`src/rtl/qam_symbol_scheduler.sv`:
```
// Packs a serial bit stream into 2-bit (QPSK) or 4-bit (16QAM) symbol words and
// releases one word per symbol period to the constellation mapper.
module qam_symbol_scheduler #(
    parameter int SYM_DIV = 8,
    parameter int CNT_W   = 16
) (
    input  logic             clk,
    input  logic             rst_n,
    input  logic             enable,
    input  logic             mod_type,
    input  logic             bit_in,
    input  logic             bit_valid,
    output logic             bit_ready,
    output logic [3:0]       parallel_out,
    output logic             sym_valid,
    output logic             underflow,
    output logic [CNT_W-1:0] sym_count
);

    localparam int DIV_W = (SYM_DIV > 1) ? $clog2(SYM_DIV) : 1;

    typedef enum logic [1:0] {IDLE, COLLECT, FULL} state_t;

    state_t           state_q, state_d;
    logic [DIV_W-1:0] div_cnt_q, div_cnt_d;
    logic [2:0]       bit_cnt_q, bit_cnt_d;
    logic [3:0]       word_q, word_d;
    logic [3:0]       out_q, out_d;
    logic             mode_q, mode_d;
    logic             sym_valid_q, sym_valid_d;
    logic             underflow_q, underflow_d;
    logic [CNT_W-1:0] cnt_q, cnt_d;

    logic       tick;
    logic       accept;
    logic       mode_eff;
    logic [2:0] need;

    assign tick      = enable && (div_cnt_q == DIV_W'(SYM_DIV - 1));
    assign bit_ready = enable && (state_q == COLLECT);
    assign accept    = bit_valid && bit_ready;
    // The first bit of a symbol uses the live mod_type; later bits use the latched one.
    assign mode_eff  = (bit_cnt_q == 3'd0) ? mod_type : mode_q;
    assign need      = mode_eff ? 3'd4 : 3'd2;

    assign parallel_out = out_q;
    assign sym_valid    = sym_valid_q;
    assign underflow    = underflow_q;
    assign sym_count    = cnt_q;

    always_comb begin
        state_d     = state_q;
        div_cnt_d   = div_cnt_q;
        bit_cnt_d   = bit_cnt_q;
        word_d      = word_q;
        out_d       = out_q;
        mode_d      = mode_q;
        cnt_d       = cnt_q;
        sym_valid_d = 1'b0;
        underflow_d = 1'b0;

        if (!enable) begin
            div_cnt_d = '0;
        end else if (tick) begin
            div_cnt_d = '0;
        end else begin
            div_cnt_d = div_cnt_q + DIV_W'(1);
        end

        if (!enable) begin
            state_d   = IDLE;
            bit_cnt_d = 3'd0;
            word_d    = 4'd0;
        end else begin
            case (state_q)
                IDLE: state_d = COLLECT;
                COLLECT: begin
                    if (accept) begin
                        if (bit_cnt_q == 3'd0) begin
                            mode_d = mod_type;
                            word_d = {bit_in, 3'b000};
                        end else begin
                            word_d[2'(3 - bit_cnt_q)] = bit_in;
                        end
                        bit_cnt_d = bit_cnt_q + 3'd1;
                        if (bit_cnt_q + 3'd1 == need) state_d = FULL;
                    end
                    // A word completing on the tick cycle still counts as late.
                    if (tick) underflow_d = 1'b1;
                end
                FULL: begin
                    if (tick) begin
                        out_d       = word_q;
                        sym_valid_d = 1'b1;
                        cnt_d       = cnt_q + CNT_W'(1);
                        state_d     = COLLECT;
                        bit_cnt_d   = 3'd0;
                        word_d      = 4'd0;
                    end
                end
                default: state_d = IDLE;
            endcase
        end
    end

    always_ff @(posedge clk or negedge rst_n) begin
        if (!rst_n) begin
            state_q     <= IDLE;
            div_cnt_q   <= '0;
            bit_cnt_q   <= 3'd0;
            word_q      <= 4'd0;
            out_q       <= 4'd0;
            mode_q      <= 1'b0;
            cnt_q       <= '0;
            sym_valid_q <= 1'b0;
            underflow_q <= 1'b0;
        end else begin
            state_q     <= state_d;
            div_cnt_q   <= div_cnt_d;
            bit_cnt_q   <= bit_cnt_d;
            word_q      <= word_d;
            out_q       <= out_d;
            mode_q      <= mode_d;
            cnt_q       <= cnt_d;
            sym_valid_q <= sym_valid_d;
            underflow_q <= underflow_d;
        end
    end

endmodule
```
`config.mk`:
```
export PLATFORM = ihp-sg13g2
export DESIGN_NAME = qam_symbol_scheduler
export DESIGN_NICKNAME = d
export VERILOG_FILES = /design/src/rtl/qam_symbol_scheduler.sv
export SDC_FILE = /design/constraint.sdc
export NUM_CORES = 1
export LEC_CHECK = 0
export BUFFER_PORTS_ARGS = -buffer_cell sg13g2_buf_4
export CAP_MARGIN = 20
export CORE_MARGIN = 24
export CORE_UTILIZATION = 45
export DETAILED_ROUTE_END_ITERATION = 12
export GPL_ROUTABILITY_DRIVEN = 0
export PLACE_DENSITY = 0.7
export SYNTH_ARGS = -nofsm -noshare
export SYNTH_HDL_FRONTEND = slang
export SYNTH_SLANG_ARGS = --single-unit
```
`constraint.sdc`:
```
create_clock -name clk -period 1.6 [get_ports clk]
set_clock_uncertainty 0.1 [all_clocks]
set_input_delay 0.08 -clock clk [delete_from_list [all_inputs] [get_ports clk]]
set_output_delay 0.08 -clock clk [all_outputs]
set_load 0.1 [all_outputs]
```
Word level (Yosys, flattened, before mapping)
Index checks and enable logic that the tools add are counted.
Storage, ports and cells
  flip-flop bits (word level): 35
  output and inout bits: 23
  logic and storage cells: 59
  bits of input ports: 6
Operators by class
  multiplexer cells: 26
  reductions and logical operators: 10
  magnitude comparators: 2
  add/subtract/negate cells: 4
  equality and inequality tests: 8
Operators with widths (number)
  $mux W3: 6
  $add A16 B1 Y16 const B: 1
  $mux W4: 4
  $reduce_and A3 Y1: 4
  $mux W2: 4
  $pmux W4 S2: 1
  $mux W1: 7
  $add A3 B1 Y3 const B: 2
  $ne A3 B3 Y1 const B: 2
  $pmux W2 S3: 1
  $pmux W3 S2: 1
  $bwmux W4: 1
  $logic_and A1 B1 Y1: 4
  $eq A3 B3 Y1: 1
  $eq A3 B3 Y1 const B: 1
  $logic_not A3 Y1: 1
  $lt A2 B3 Y1 const B: 1
  $ne A3 B1 Y1 const B: 1
  $ne A3 B2 Y1 const B: 1
  $demux W1 S2: 1
  $eq A2 B1 Y1 const B: 1
  $eq A2 B2 Y1 const B: 1
  $ge A2 B1 Y1 const B: 1
  $logic_not A2 Y1: 1
  $sub A2 B2 Y2 const A: 1

Longest topological paths before layout
Gate-level depths: netlist of run 1.
  depth after elaboration: 10
  gate-level depth with buffers: 5
  gate-level depth less buffers: 4

Worst setup path after synthesis of run 1
No wires, ideal clock.
  path kind: flip-flop to flip-flop
  start point: reg cnt_q[2], in the netlist sym_count[2]
  end point: reg cnt_q[12], in the netlist sym_count[12]
  period minus slack after synthesis: 1539 ps
  buffers on the path: 0
  slack: 61 ps
  cell stages (with the launch flop): 5
  data arrival time: 1301 ps
  setup time: 138 ps
  required time: 1362 ps
  cell sequence: dfrbpq_1 nand4_1 nor4_2 nand4_1 xnor2_1
Between the ends
  word-level cells in the longest chain between the ends: 1
Ends and longest elaborated chain
  start: declaration: line 32  | logic [CNT_W-1:0] cnt_q, cnt_d;
  start signal: assignment: line 124  | cnt_q <= cnt_d;
  $add A16 B1 Y16: line 95  | cnt_d = cnt_q + CNT_W'(1);
Every way passes these cells.
A chain may end at the register's enable or synchronous reset.

Worst setup path after layout of run 1
  start point: in enable
  end point: reg cnt_q[12], in the netlist sym_count[12]
Between the ends
  word-level cells in the longest chain between the ends: 2
Ends and longest elaborated chain
  start: declaration: line 9  | input logic enable,
  $logic_and A1 B1 Y1: line 39  | assign tick = enable && (div_cnt_q == DIV_W'(SYM_DIV - 1));
  $reduce_and A3 Y1 (no source line) (*)
Mark *: on every way between the ends. The rest lies on a longest branch, timed or not.

==> results.py, run 1 <==
metrics = {
    "routing": {
        "drtIter0Drc": 81,
        "drt_wl_total_um": 4680,
        "post_drt_via_cell_ratio": 5.96,
        "wl_per_cell_um": 24.1,
        "drc": 0,
        "ant_nets": 0,
        "vias": 1156,
        "first_pass_iters": 4,
    },
    "yosys": {
        "synth_area_um2": 2850,
        "synth-seq-area-share_pct": 60.1,
        "ys_ff_latch": 35,
        "synth_warnings": 1,
        "synth_cell_types": 23,
        "syn_avg_cell_area_um2": 20.1,
        "syn_inst": 142,
        "synth_nets": 148,
    },
    "cts": {
        "clock_latency_ns": 0.22,
        "post_cts.repair.setup_buffers": 0,
        "ctsResizeCount": 0,
        "hold_buffers": 5,
        "cts_tree": "built",
        "clk_pin_slew_ns": 0.04,
        "cts_max_path_buffers": 2,
        "cts-root-buf": "buf_4",
        "cts_num_sinks": 35,
        "htreeDepth": 3,
        "numCtsBuffers": 9,
    },
    "timing": {
        "totalNegativeSetupSlack_ns": 0,
        "final.period_utilization_pct": 83.8,
        "rsz0062_at_grt": "false",
        "tightest_slew_ns": 0.306,
        "finalSetupViolations": 0,
        "fmax_mhz": 746,
        "hold_viol": 0,
        "hold_slack_ns": 0.184,
        "fin_crit_ns": 1.34,
        "drv_fanout": 0,
        "report.final.slew_viol_count": 0,
        "slew-limit-headroom_pct": 87.8,
    },
    "final_layout": {
        "areaGrowthSynthToFinish_pct": 23.9,
        "seq_area_um2": 1710,
        "fin_cells": 194,
        "drive_gt1_share_pct": 20.1,
        "num_antenna_cells": 0,
        "fin_area_um2": 3540,
        "utilization_pct": 59.1,
        "multi_input_area_um2": 1100,
        "num-fill-cells": 313,
        "final_net_count": 197,
    },
    "setup_path": {
        "arrival_ns": 1.35,
        "rrSetupSlack_ns": 0.26,
        "crit_path_end_kind": "flip-flop",
        "worstPathRequired_ns": 1.60,
        "crit_type": "in2reg",
        "worstSetupEndpoint": "sym_count[12]",
        "crit_fanout": 6,
        "critPathLaunch": "enable",
        "reg2reg_to": "sym_count[12]",
        "start_kind": "input pin",
        "r2r-start": "div_cnt_q[0]",
        "reg2reg_depth": 4,
    },
    "power_and_ir_drop": {
        "seqPwrFrac_pct": 70.4,
        "switching_share_pct": 15.4,
        "p_per_area_nw_per_um2": 489,
        "clockPowerShare_pct": 24.4,
        "p_sw_mw": 0.267,
        "ir_drop_mv": 2.29,
        "internal_power_mw": 1.46,
        "pwr-share-comb_pct": 5.1,
        "p_leak_nw": 175,
    },
    "flow_run": {
        "drv_cap": 0,
    },
    "die": {
        "tap_cells": 0,
        "die_area_um2": 16300,
        "die_w_um": 128,
        "initial_core_util_pct": 47.7,
        "ioPinCount": 29,
        "die_h_um": 128,
        "rows": 20,
        "coreArea_um2": 5990,
    },
    "placement": {
        "placed_area_um2": 3300,
        "io_buffers": 28,
        "dpl.cell_count": 175,
        "hpwl_um": 3690,
    },
    "grt": {
        "grt_pass1_wl_um": 7550,
        "overflow": 0,
        "antenna_found_initial": 0,
        "grt_pass1_vias": 1202,
        "grt_use_total_pct": 4.29,
        "grt_start_max_net_pins": 9,
    },
    "worst_hold_path": {
        "hold_class": "reg2reg",
    },
    "run_status": {
        "status": "finished clean",
    },
}
[state kept, by name, indices dropped and copies added, names as in the netlist]
name          cells
sym_count        16
underflow         1
word_q            4
state_q           2
div_cnt_q         3
mode_q            1
bit_cnt_q         3
parallel_out      4
sym_valid         1
[per-stage QoR]
step	power, mW	worst slack, ns
global placement	1.31	0.308
detailed placement	1.31	0.252
global route	1.79	0.112
finish	1.73	0.259
floorplan	1.28	0.0614
CTS	1.74	0.255
[layout by cell type, fill, tap and decap left out, drive strengths merged]
master	count
buf	46
and2	6
and3	1
dfrbpq	35
xor2	7
a21oi	1
inv	6
xnor2	12
o21ai	12
nor3	6
nor2	7
mux2	5
nand3	9
nand4	5
nor2b	6
a221oi	1
dlygate4sd3	5
a21o	3
nand2	11
nor4	5
nand3b	3
nand2b	2
[cell type report]
class	count	share of cell area [%]
Clock buffer	9	3.69
Clock inverter	5	0.770
Inverter	1	0.154
Multi-Input combinational cell	102	31.2
Sequential cell	35	48.5
Timing Repair Buffer	42	15.6
[cell usage after synthesis]
| library cell | instances | area [um^2] |
|---|---|---|
| nand2b_1 | 2 | 18.1 |
| xnor2_1 | 12 | 174 |
| xor2_1 | 7 | 102 |
| nand2_1 | 11 | 79.8 |
| o21ai_1 | 12 | 109 |
| buf_1 | 4 | 29.0 |
| nor4_2 | 1 | 21.8 |
| nand3b_1 | 3 | 38.1 |
| nand3_1 | 9 | 81.6 |
| and2_1 | 6 | 54.4 |
| a21oi_1 | 1 | 9.07 |
| inv_1 | 1 | 5.44 |
| and3_1 | 1 | 12.7 |
| a221oi_1 | 1 | 14.5 |
| nor4_1 | 4 | 43.5 |
| dfrbpq_1 | 35 | 1710 |
| nor2b_1 | 6 | 54.4 |
| a21o_1 | 3 | 38.1 |
| nor3_1 | 6 | 54.4 |
| mux2_1 | 5 | 90.7 |
| nor2_2 | 1 | 10.9 |
| nand4_1 | 5 | 54.4 |
| nor2_1 | 6 | 43.5 |
[routing by layer]
metal   vias up  part of all wire, %  wire (um)  GRT usage (%)
Metal3       13                   43       2010           6.58
Metal2      517                   56       2630           11.1
Metal5        -                    0          0              0
Metal4        0                 0.94         44              0
Metal1      626                    -          -              -
[worst max-delay path, stage by stage]
cell and delay, ns:
dlygate4sd3_1 0.35, buf_4 0.10, nand3b_1 0.19, nor4_2 0.30, nand4_1 0.20, xnor2_1 0.12
[kinds of logic (layout without fill, tap and decap cells)]
kind of cell / Yosys count / in the layout / synth area share [%]
mux: 5 / 5 / 3.18
flops: 35 / 35 / 60.1
buf+inv: 5 / 57 / 1.21
xor+xnor: 19 / 19 / 9.66
compound gates: 17 / 17 / 5.98
simple gates: 61 / 61 / 19.9
[power by group through the flow]
stage	Sequential, mW	Clock (mW)	Combinational, mW
2_1_floorplan	1.23	0	0.0493
3_3_place_gp	1.23	0	0.0787
3_5_place_dp	1.23	0	0.0815
6_report	1.22	0.422	0.0889
4_1_cts	1.22	0.436	0.0895
5_1_grt	1.22	0.472	0.0977
[how the worst min path moves through the flow]
stage,slack (ns),start,endpoint,cells past startpoint
after floorplan,0.07,enable,state_q[0],1
after global placement,0.15,enable,state_q[0],2
after detailed placement,0.15,enable,state_q[0],2
after CTS,0.19,sym_count[15],sym_count[15],1
after global routing,0.20,sym_count[15],sym_count[15],1
final,0.18,sym_count[15],sym_count[15],1
No activity file was read; power rests on OpenSTA's default activity.
==> run 2: changes to the inputs <==
==> constraint.sdc (replaced) <==
create_clock -name clk -period 1.32 [get_ports clk]
set_clock_uncertainty 0.1 [all_clocks]
set_input_delay 0.066 -clock clk [delete_from_list [all_inputs] [get_ports clk]]
set_output_delay 0.066 -clock clk [all_outputs]
set_load 0.1 [all_outputs]
==> results.py, run 2 (same netlist as run 1, synthesis figures left out) <==
metrics = {
    "timing": {
        "report.final.slew_viol_count": 0,
        "drv_fanout": 0,
        "slew-limit-headroom_pct": 89.0,
        "fin_ws_ns": 0.0496,
        "hold_viol": 0,
        "finalSetupViolations": 0,
        "rsz0062_at_grt": "true",
        "totalNegativeSetupSlack_ns": 0,
        "fin_crit_ns": 1.27,
        "final.period_utilization_pct": 96.2,
        "tightest_slew_ns": 0.276,
        "fmax_mhz": 787,
    },
    "routing": {
        "drtIter0Drc": 63,
        "drc": 0,
        "ant_nets": 0,
        "vias": 1178,
        "drt_wl_total_um": 4690,
        "first_pass_iters": 4,
        "wl_metal3_um": 2120,
        "wl_metal2_um": 2540,
        "metal4WireLength_um": 26,
        "wl_per_cell_um": 23.1,
        "post_drt_via_cell_ratio": 5.80,
    },
    "setup_path": {
        "slowest_delay_ns": 0.29,
        "crit_type": "reg2reg",
        "crit_family": "simple AND/OR/NAND/NOR gates",
        "crit_buf_inv": 0,
        "path_cells": "nand3_1 > nor3_1 > nand4_1 > xnor2_1",
        "worstPathRequired_ns": 1.33,
        "start_kind": "flip-flop",
        "rrSetupSlack_ns": 0.05,
        "arrival_ns": 1.28,
        "reg2reg_to": "sym_count[5]",
        "crit_path_end_kind": "flip-flop",
        "reg2reg_depth": 4,
        "r2r-start": "div_cnt_q[0]",
        "crit_fanout": 5,
        "slowest_stage": "nor3_1",
    },
    "grt": {
        "grt_pass1_vias": 1208,
        "grt_pass1_wl_um": 7590,
        "overflow": 0,
        "grt_start_max_net_pins": 9,
        "antenna_found_initial": 0,
        "grt_use_total_pct": 4.38,
    },
    "final_layout": {
        "layout.cells.most_common": "buf_4",
        "areaGrowthSynthToFinish_pct": 27.1,
        "drive_gt1_share_pct": 23.6,
        "final_cell_mix": "37 x buf_4, 27 x dfrbpq_1, 16 x buf_1",
        "num_antenna_cells": 0,
        "final_net_count": 205,
        "largest_reg_flops": 16,
        "fin_cells": 203,
    },
    "placement": {
        "io_buffers": 28,
        "hpwl_um": 3610,
        "dp_slack_ns": 0.0229,
        "dpl.cell_count": 180,
    },
    "cts": {
        "htreeDepth": 3,
        "cts_num_sinks": 35,
        "clock_latency_ns": 0.22,
        "cts_tree": "built",
        "numCtsBuffers": 9,
        "clk_pin_slew_ns": 0.04,
        "cts-root-buf": "buf_4",
        "cts_max_path_buffers": 2,
        "ctsResizeCount": 0,
    },
    "die": {
        "die_h_um": 128,
        "ioPinCount": 29,
        "die_area_um2": 16300,
        "tap_cells": 0,
        "coreArea_um2": 5990,
        "initial_core_util_pct": 47.7,
        "rows": 20,
        "die_w_um": 128,
    },
    "worst_hold_path": {
        "hold_end": "sym_valid",
        "hold_depth": 3,
        "min_from": "enable",
        "hold_class": "in2reg",
    },
    "power_and_ir_drop": {
        "p_leak_nw": 173,
        "pwr-share-comb_pct": 5.1,
        "ir_drop_mv": 3.43,
        "clockPowerShare_pct": 24.6,
        "switching_share_pct": 15.1,
        "seqPwrFrac_pct": 70.3,
        "p_per_area_nw_per_um2": 580,
        "p_sw_mw": 0.319,
        "internal_power_mw": 1.79,
        "total_power_mw": 2.10,
    },
    "run_status": {
        "status": "finished clean",
    },
    "flow_run": {
        "drv_cap": 0,
    },
}
## run 2: changes by cell type in the layout (fill, tap and decap cells not counted)
cell	before	now
dfrbpq_2	0	8
dlygate4sd3_1	5	6
dfrbpq_1	35	27
buf_2	0	1
buf_1	9	16
## run 2: worst min-delay path, cell delays in order
cell and delay (ns):
buf_4 0.06, nand3b_1 0.10, nor2_2 0.12
## run 2: metal layers
| metal | vias up | track usage (%) | part of all wire, % |
|---|---|---|---|
| Metal3 | 8 | 7.16 | 45 |
| Metal4 | 0 | 0 | 0.55 |
| Metal1 | 641 | - | - |
| Metal5 | - | 0 | 0 |
| Metal2 | 529 | 10.8 | 54 |
## run 2: worst max-delay path by stage
stage | from | slack [ns] | depth (start not counted) | to
final | div_cnt_q[0] | 0.05 | 4 | sym_count[5]
after global routing | div_cnt_q[0] | -0.06 | 4 | sym_count[5]
after CTS | div_cnt_q[0] | 0.01 | 4 | sym_count[12]
after detailed placement | div_cnt_q[0] | 0.02 | 4 | sym_count[12]
after global placement | state_q[1] | 0.05 | 4 | sym_count[12]
after floorplan | sym_count[3] | -0.02 | 4 | sym_count[12]
## run 2: power by group through the flow
stage	Combinational, mW	Sequential (mW)	Clock (mW)
final	0.108	1.48	0.518
after global placement	0.0957	1.49	0
after floorplan	0.0598	1.49	0
after CTS	0.108	1.48	0.537
after global routing	0.120	1.48	0.584
after detailed placement	0.0971	1.50	0
## run 2: per-stage QoR
step	hold WS, ns	utilization [%]	cell area (um^2)
after floorplan	0.0525	-	2870
after global placement	0.134	55.9	3350
after detailed placement	0.137	55.9	3350
after CTS	0.00487	60.0	3590
after global routing	0.0662	60.6	3630
final	0.0682	60.6	3630
## run 2: final cells by class
cell class,count,area [um^2]
fillers,299,2360
flip-flops and latches,35,1730
multi-input cells,102,1100
repair buffers,50,622
clock buffers,10,138
clock inverters,5,27.2
inverters,1,5.44
## run 2: what timing repair did
action / in CTS / in global routing
hold endpoints to repair: 13 / 1
setup endpoints to repair: 0 / 10
hold buffers: 5 / 1
setup buffers: 0 / 2
==> run 3: changes to the inputs <==
==> constraint.sdc (replaced) <==
create_clock -name clk -period 1.32 [get_ports clk]
set_clock_uncertainty 0.1 [all_clocks]
set_input_delay 0.132 -clock clk [delete_from_list [all_inputs] [get_ports clk]]
set_output_delay 0.132 -clock clk [all_outputs]
set_load 0.1 [all_outputs]
==> results.py, run 3 (same netlist as run 1, synthesis figures left out) <==
metrics = {
    "placement": {
        "dp_slack_ns": -0.00250,
        "io_buffers": 28,
        "placed_area_um2": 3340,
        "hpwl_um": 3700,
    },
    "cts": {
        "cts_num_sinks": 35,
        "htreeDepth": 3,
        "numCtsBuffers": 9,
        "cts_tree": "built",
        "clk_pin_slew_ns": 0.04,
        "cts_max_path_buffers": 2,
        "clock_latency_ns": 0.22,
        "cts-root-buf": "buf_4",
    },
    "routing": {
        "ant_nets": 0,
        "metal4WireLength_um": 36,
        "drt_wl_total_um": 4720,
        "wl_metal2_um": 2590,
        "first_pass_iters": 4,
        "wl_per_cell_um": 23.5,
        "wl_metal3_um": 2080,
        "post_drt_via_cell_ratio": 5.75,
        "drtIter0Drc": 72,
        "vias": 1155,
        "drc": 0,
        "routed.top_layer": "Metal4",
    },
    "setup_path": {
        "arrival_ns": 1.28,
        "rrSetupSlack_ns": 0.05,
        "crit_path_end_kind": "flip-flop",
        "crit_fanout": 6,
        "worstPathRequired_ns": 1.33,
        "start_kind": "flip-flop",
        "crit_type": "reg2reg",
    },
    "timing": {
        "final.period_utilization_pct": 96.0,
        "tightest_slew_ns": 0.277,
        "totalNegativeSetupSlack_ns": 0,
        "slew-limit-headroom_pct": 88.9,
        "fin_crit_ns": 1.27,
        "hold_slack_ns": 0.0456,
        "report.final.slew_viol_count": 0,
        "drv_fanout": 0,
        "hold_viol": 0,
        "fin_ws_ns": 0.0524,
        "finalSetupViolations": 0,
        "rsz0062_at_grt": "true",
        "fmax_mhz": 789,
    },
    "final_layout": {
        "final_net_count": 202,
        "num_antenna_cells": 0,
        "final_cell_mix": "37 x buf_4, 24 x dfrbpq_1, 15 x buf_1",
        "fin_area_um2": 3600,
        "drive_gt1_share_pct": 25.9,
        "areaGrowthSynthToFinish_pct": 26.2,
        "largest_reg_flops": 16,
        "layout.cells.most_common": "buf_4",
    },
    "power_and_ir_drop": {
        "ir_drop_mv": 3.89,
        "p_leak_nw": 174,
        "total_power_mw": 2.12,
        "p_per_area_nw_per_um2": 587,
    },
    "worst_hold_path": {
        "hold_class": "in2reg",
    },
    "grt": {
        "antenna_found_initial": 0,
        "grt_pass1_wl_um": 7500,
        "grt_start_max_net_pins": 9,
        "grt_pass1_vias": 1182,
        "grt_use_total_pct": 4.43,
        "overflow": 0,
    },
    "die": {
        "coreArea_um2": 5990,
        "die_area_um2": 16300,
        "rows": 20,
        "die_w_um": 128,
        "die_h_um": 128,
        "ioPinCount": 29,
        "initial_core_util_pct": 47.7,
        "tap_cells": 0,
    },
    "run_status": {
        "status": "finished clean",
    },
    "flow_run": {
        "drv_cap": 0,
    },
}
-- run 3: changes by cell type in the layout (fill, tap and decap cells not counted), sizes merged --
cell | previous run | this run
dlygate4sd3 | 6 | 4
-- run 3: layout make-up --
| class | instances | area, um^2 |
|---|---|---|
| timing repair buffer | 47 | 584 |
| fill | 304 | 2390 |
| inverter | 1 | 5.44 |
| clock buffer | 11 | 145 |
| multi-input combinational | 102 | 1100 |
| clock inverter | 5 | 27.2 |
| sequential | 35 | 1730 |
-- run 3: per-layer routing --
layer / up-vias / global-route usage [%]
Metal4: 0 / 0
Metal5: - / 0
Metal1: 631 / -
Metal3: 11 / 7.09
Metal2: 513 / 11.1
-- run 3: stage by stage --
step                util, %  cells
floorplan                 -    142
global placement       55.8    179
detailed placement     55.8    179
CTS                    59.5    198
global route           60.2    201
finish                 60.2    201
-- run 3: path summary, 6_finish.rpt --
kind | from | endpoint | cells past startpoint
min in group asynchronous | rst_n | parallel_out[2] | 2
max in group asynchronous | rst_n | sym_count[3] | 4
setup / recovery | state_q[1] | sym_count[5] | 4
setup reg to reg | state_q[1] | sym_count[5] | 4
hold / removal | bit_valid | word_q[2] | 3
hold reg to reg | div_cnt_q[0] | div_cnt_q[0] | 1
-- run 3: repair_timing --
| item | 4_1_cts | 5_1_grt |
|---|---|---|
| endpoints found under the setup margin | 1 | 12 |
| resized for setup | 0 | 3 |
| hold buffers | 3 | 1 |
| setup buffers | 0 | 2 |
| endpoints found under the hold margin | 3 | 4 |
| pin swaps | 1 | 3 |
-- run 3: report_power, final --
group	switching, mW	internal [mW]	total, mW
Combinational	0.0557	0.0487	0.105
Sequential	0.0148	1.47	1.48
Clock	0.252	0.278	0.530
-- run 3: worst max-delay path, cell delays in order, from the launching register on --
cell      delay [ns]
dfrbpq_1        0.24
nand3b_1        0.22
nor3_1          0.29
nand4_1         0.19
xnor2_1         0.12
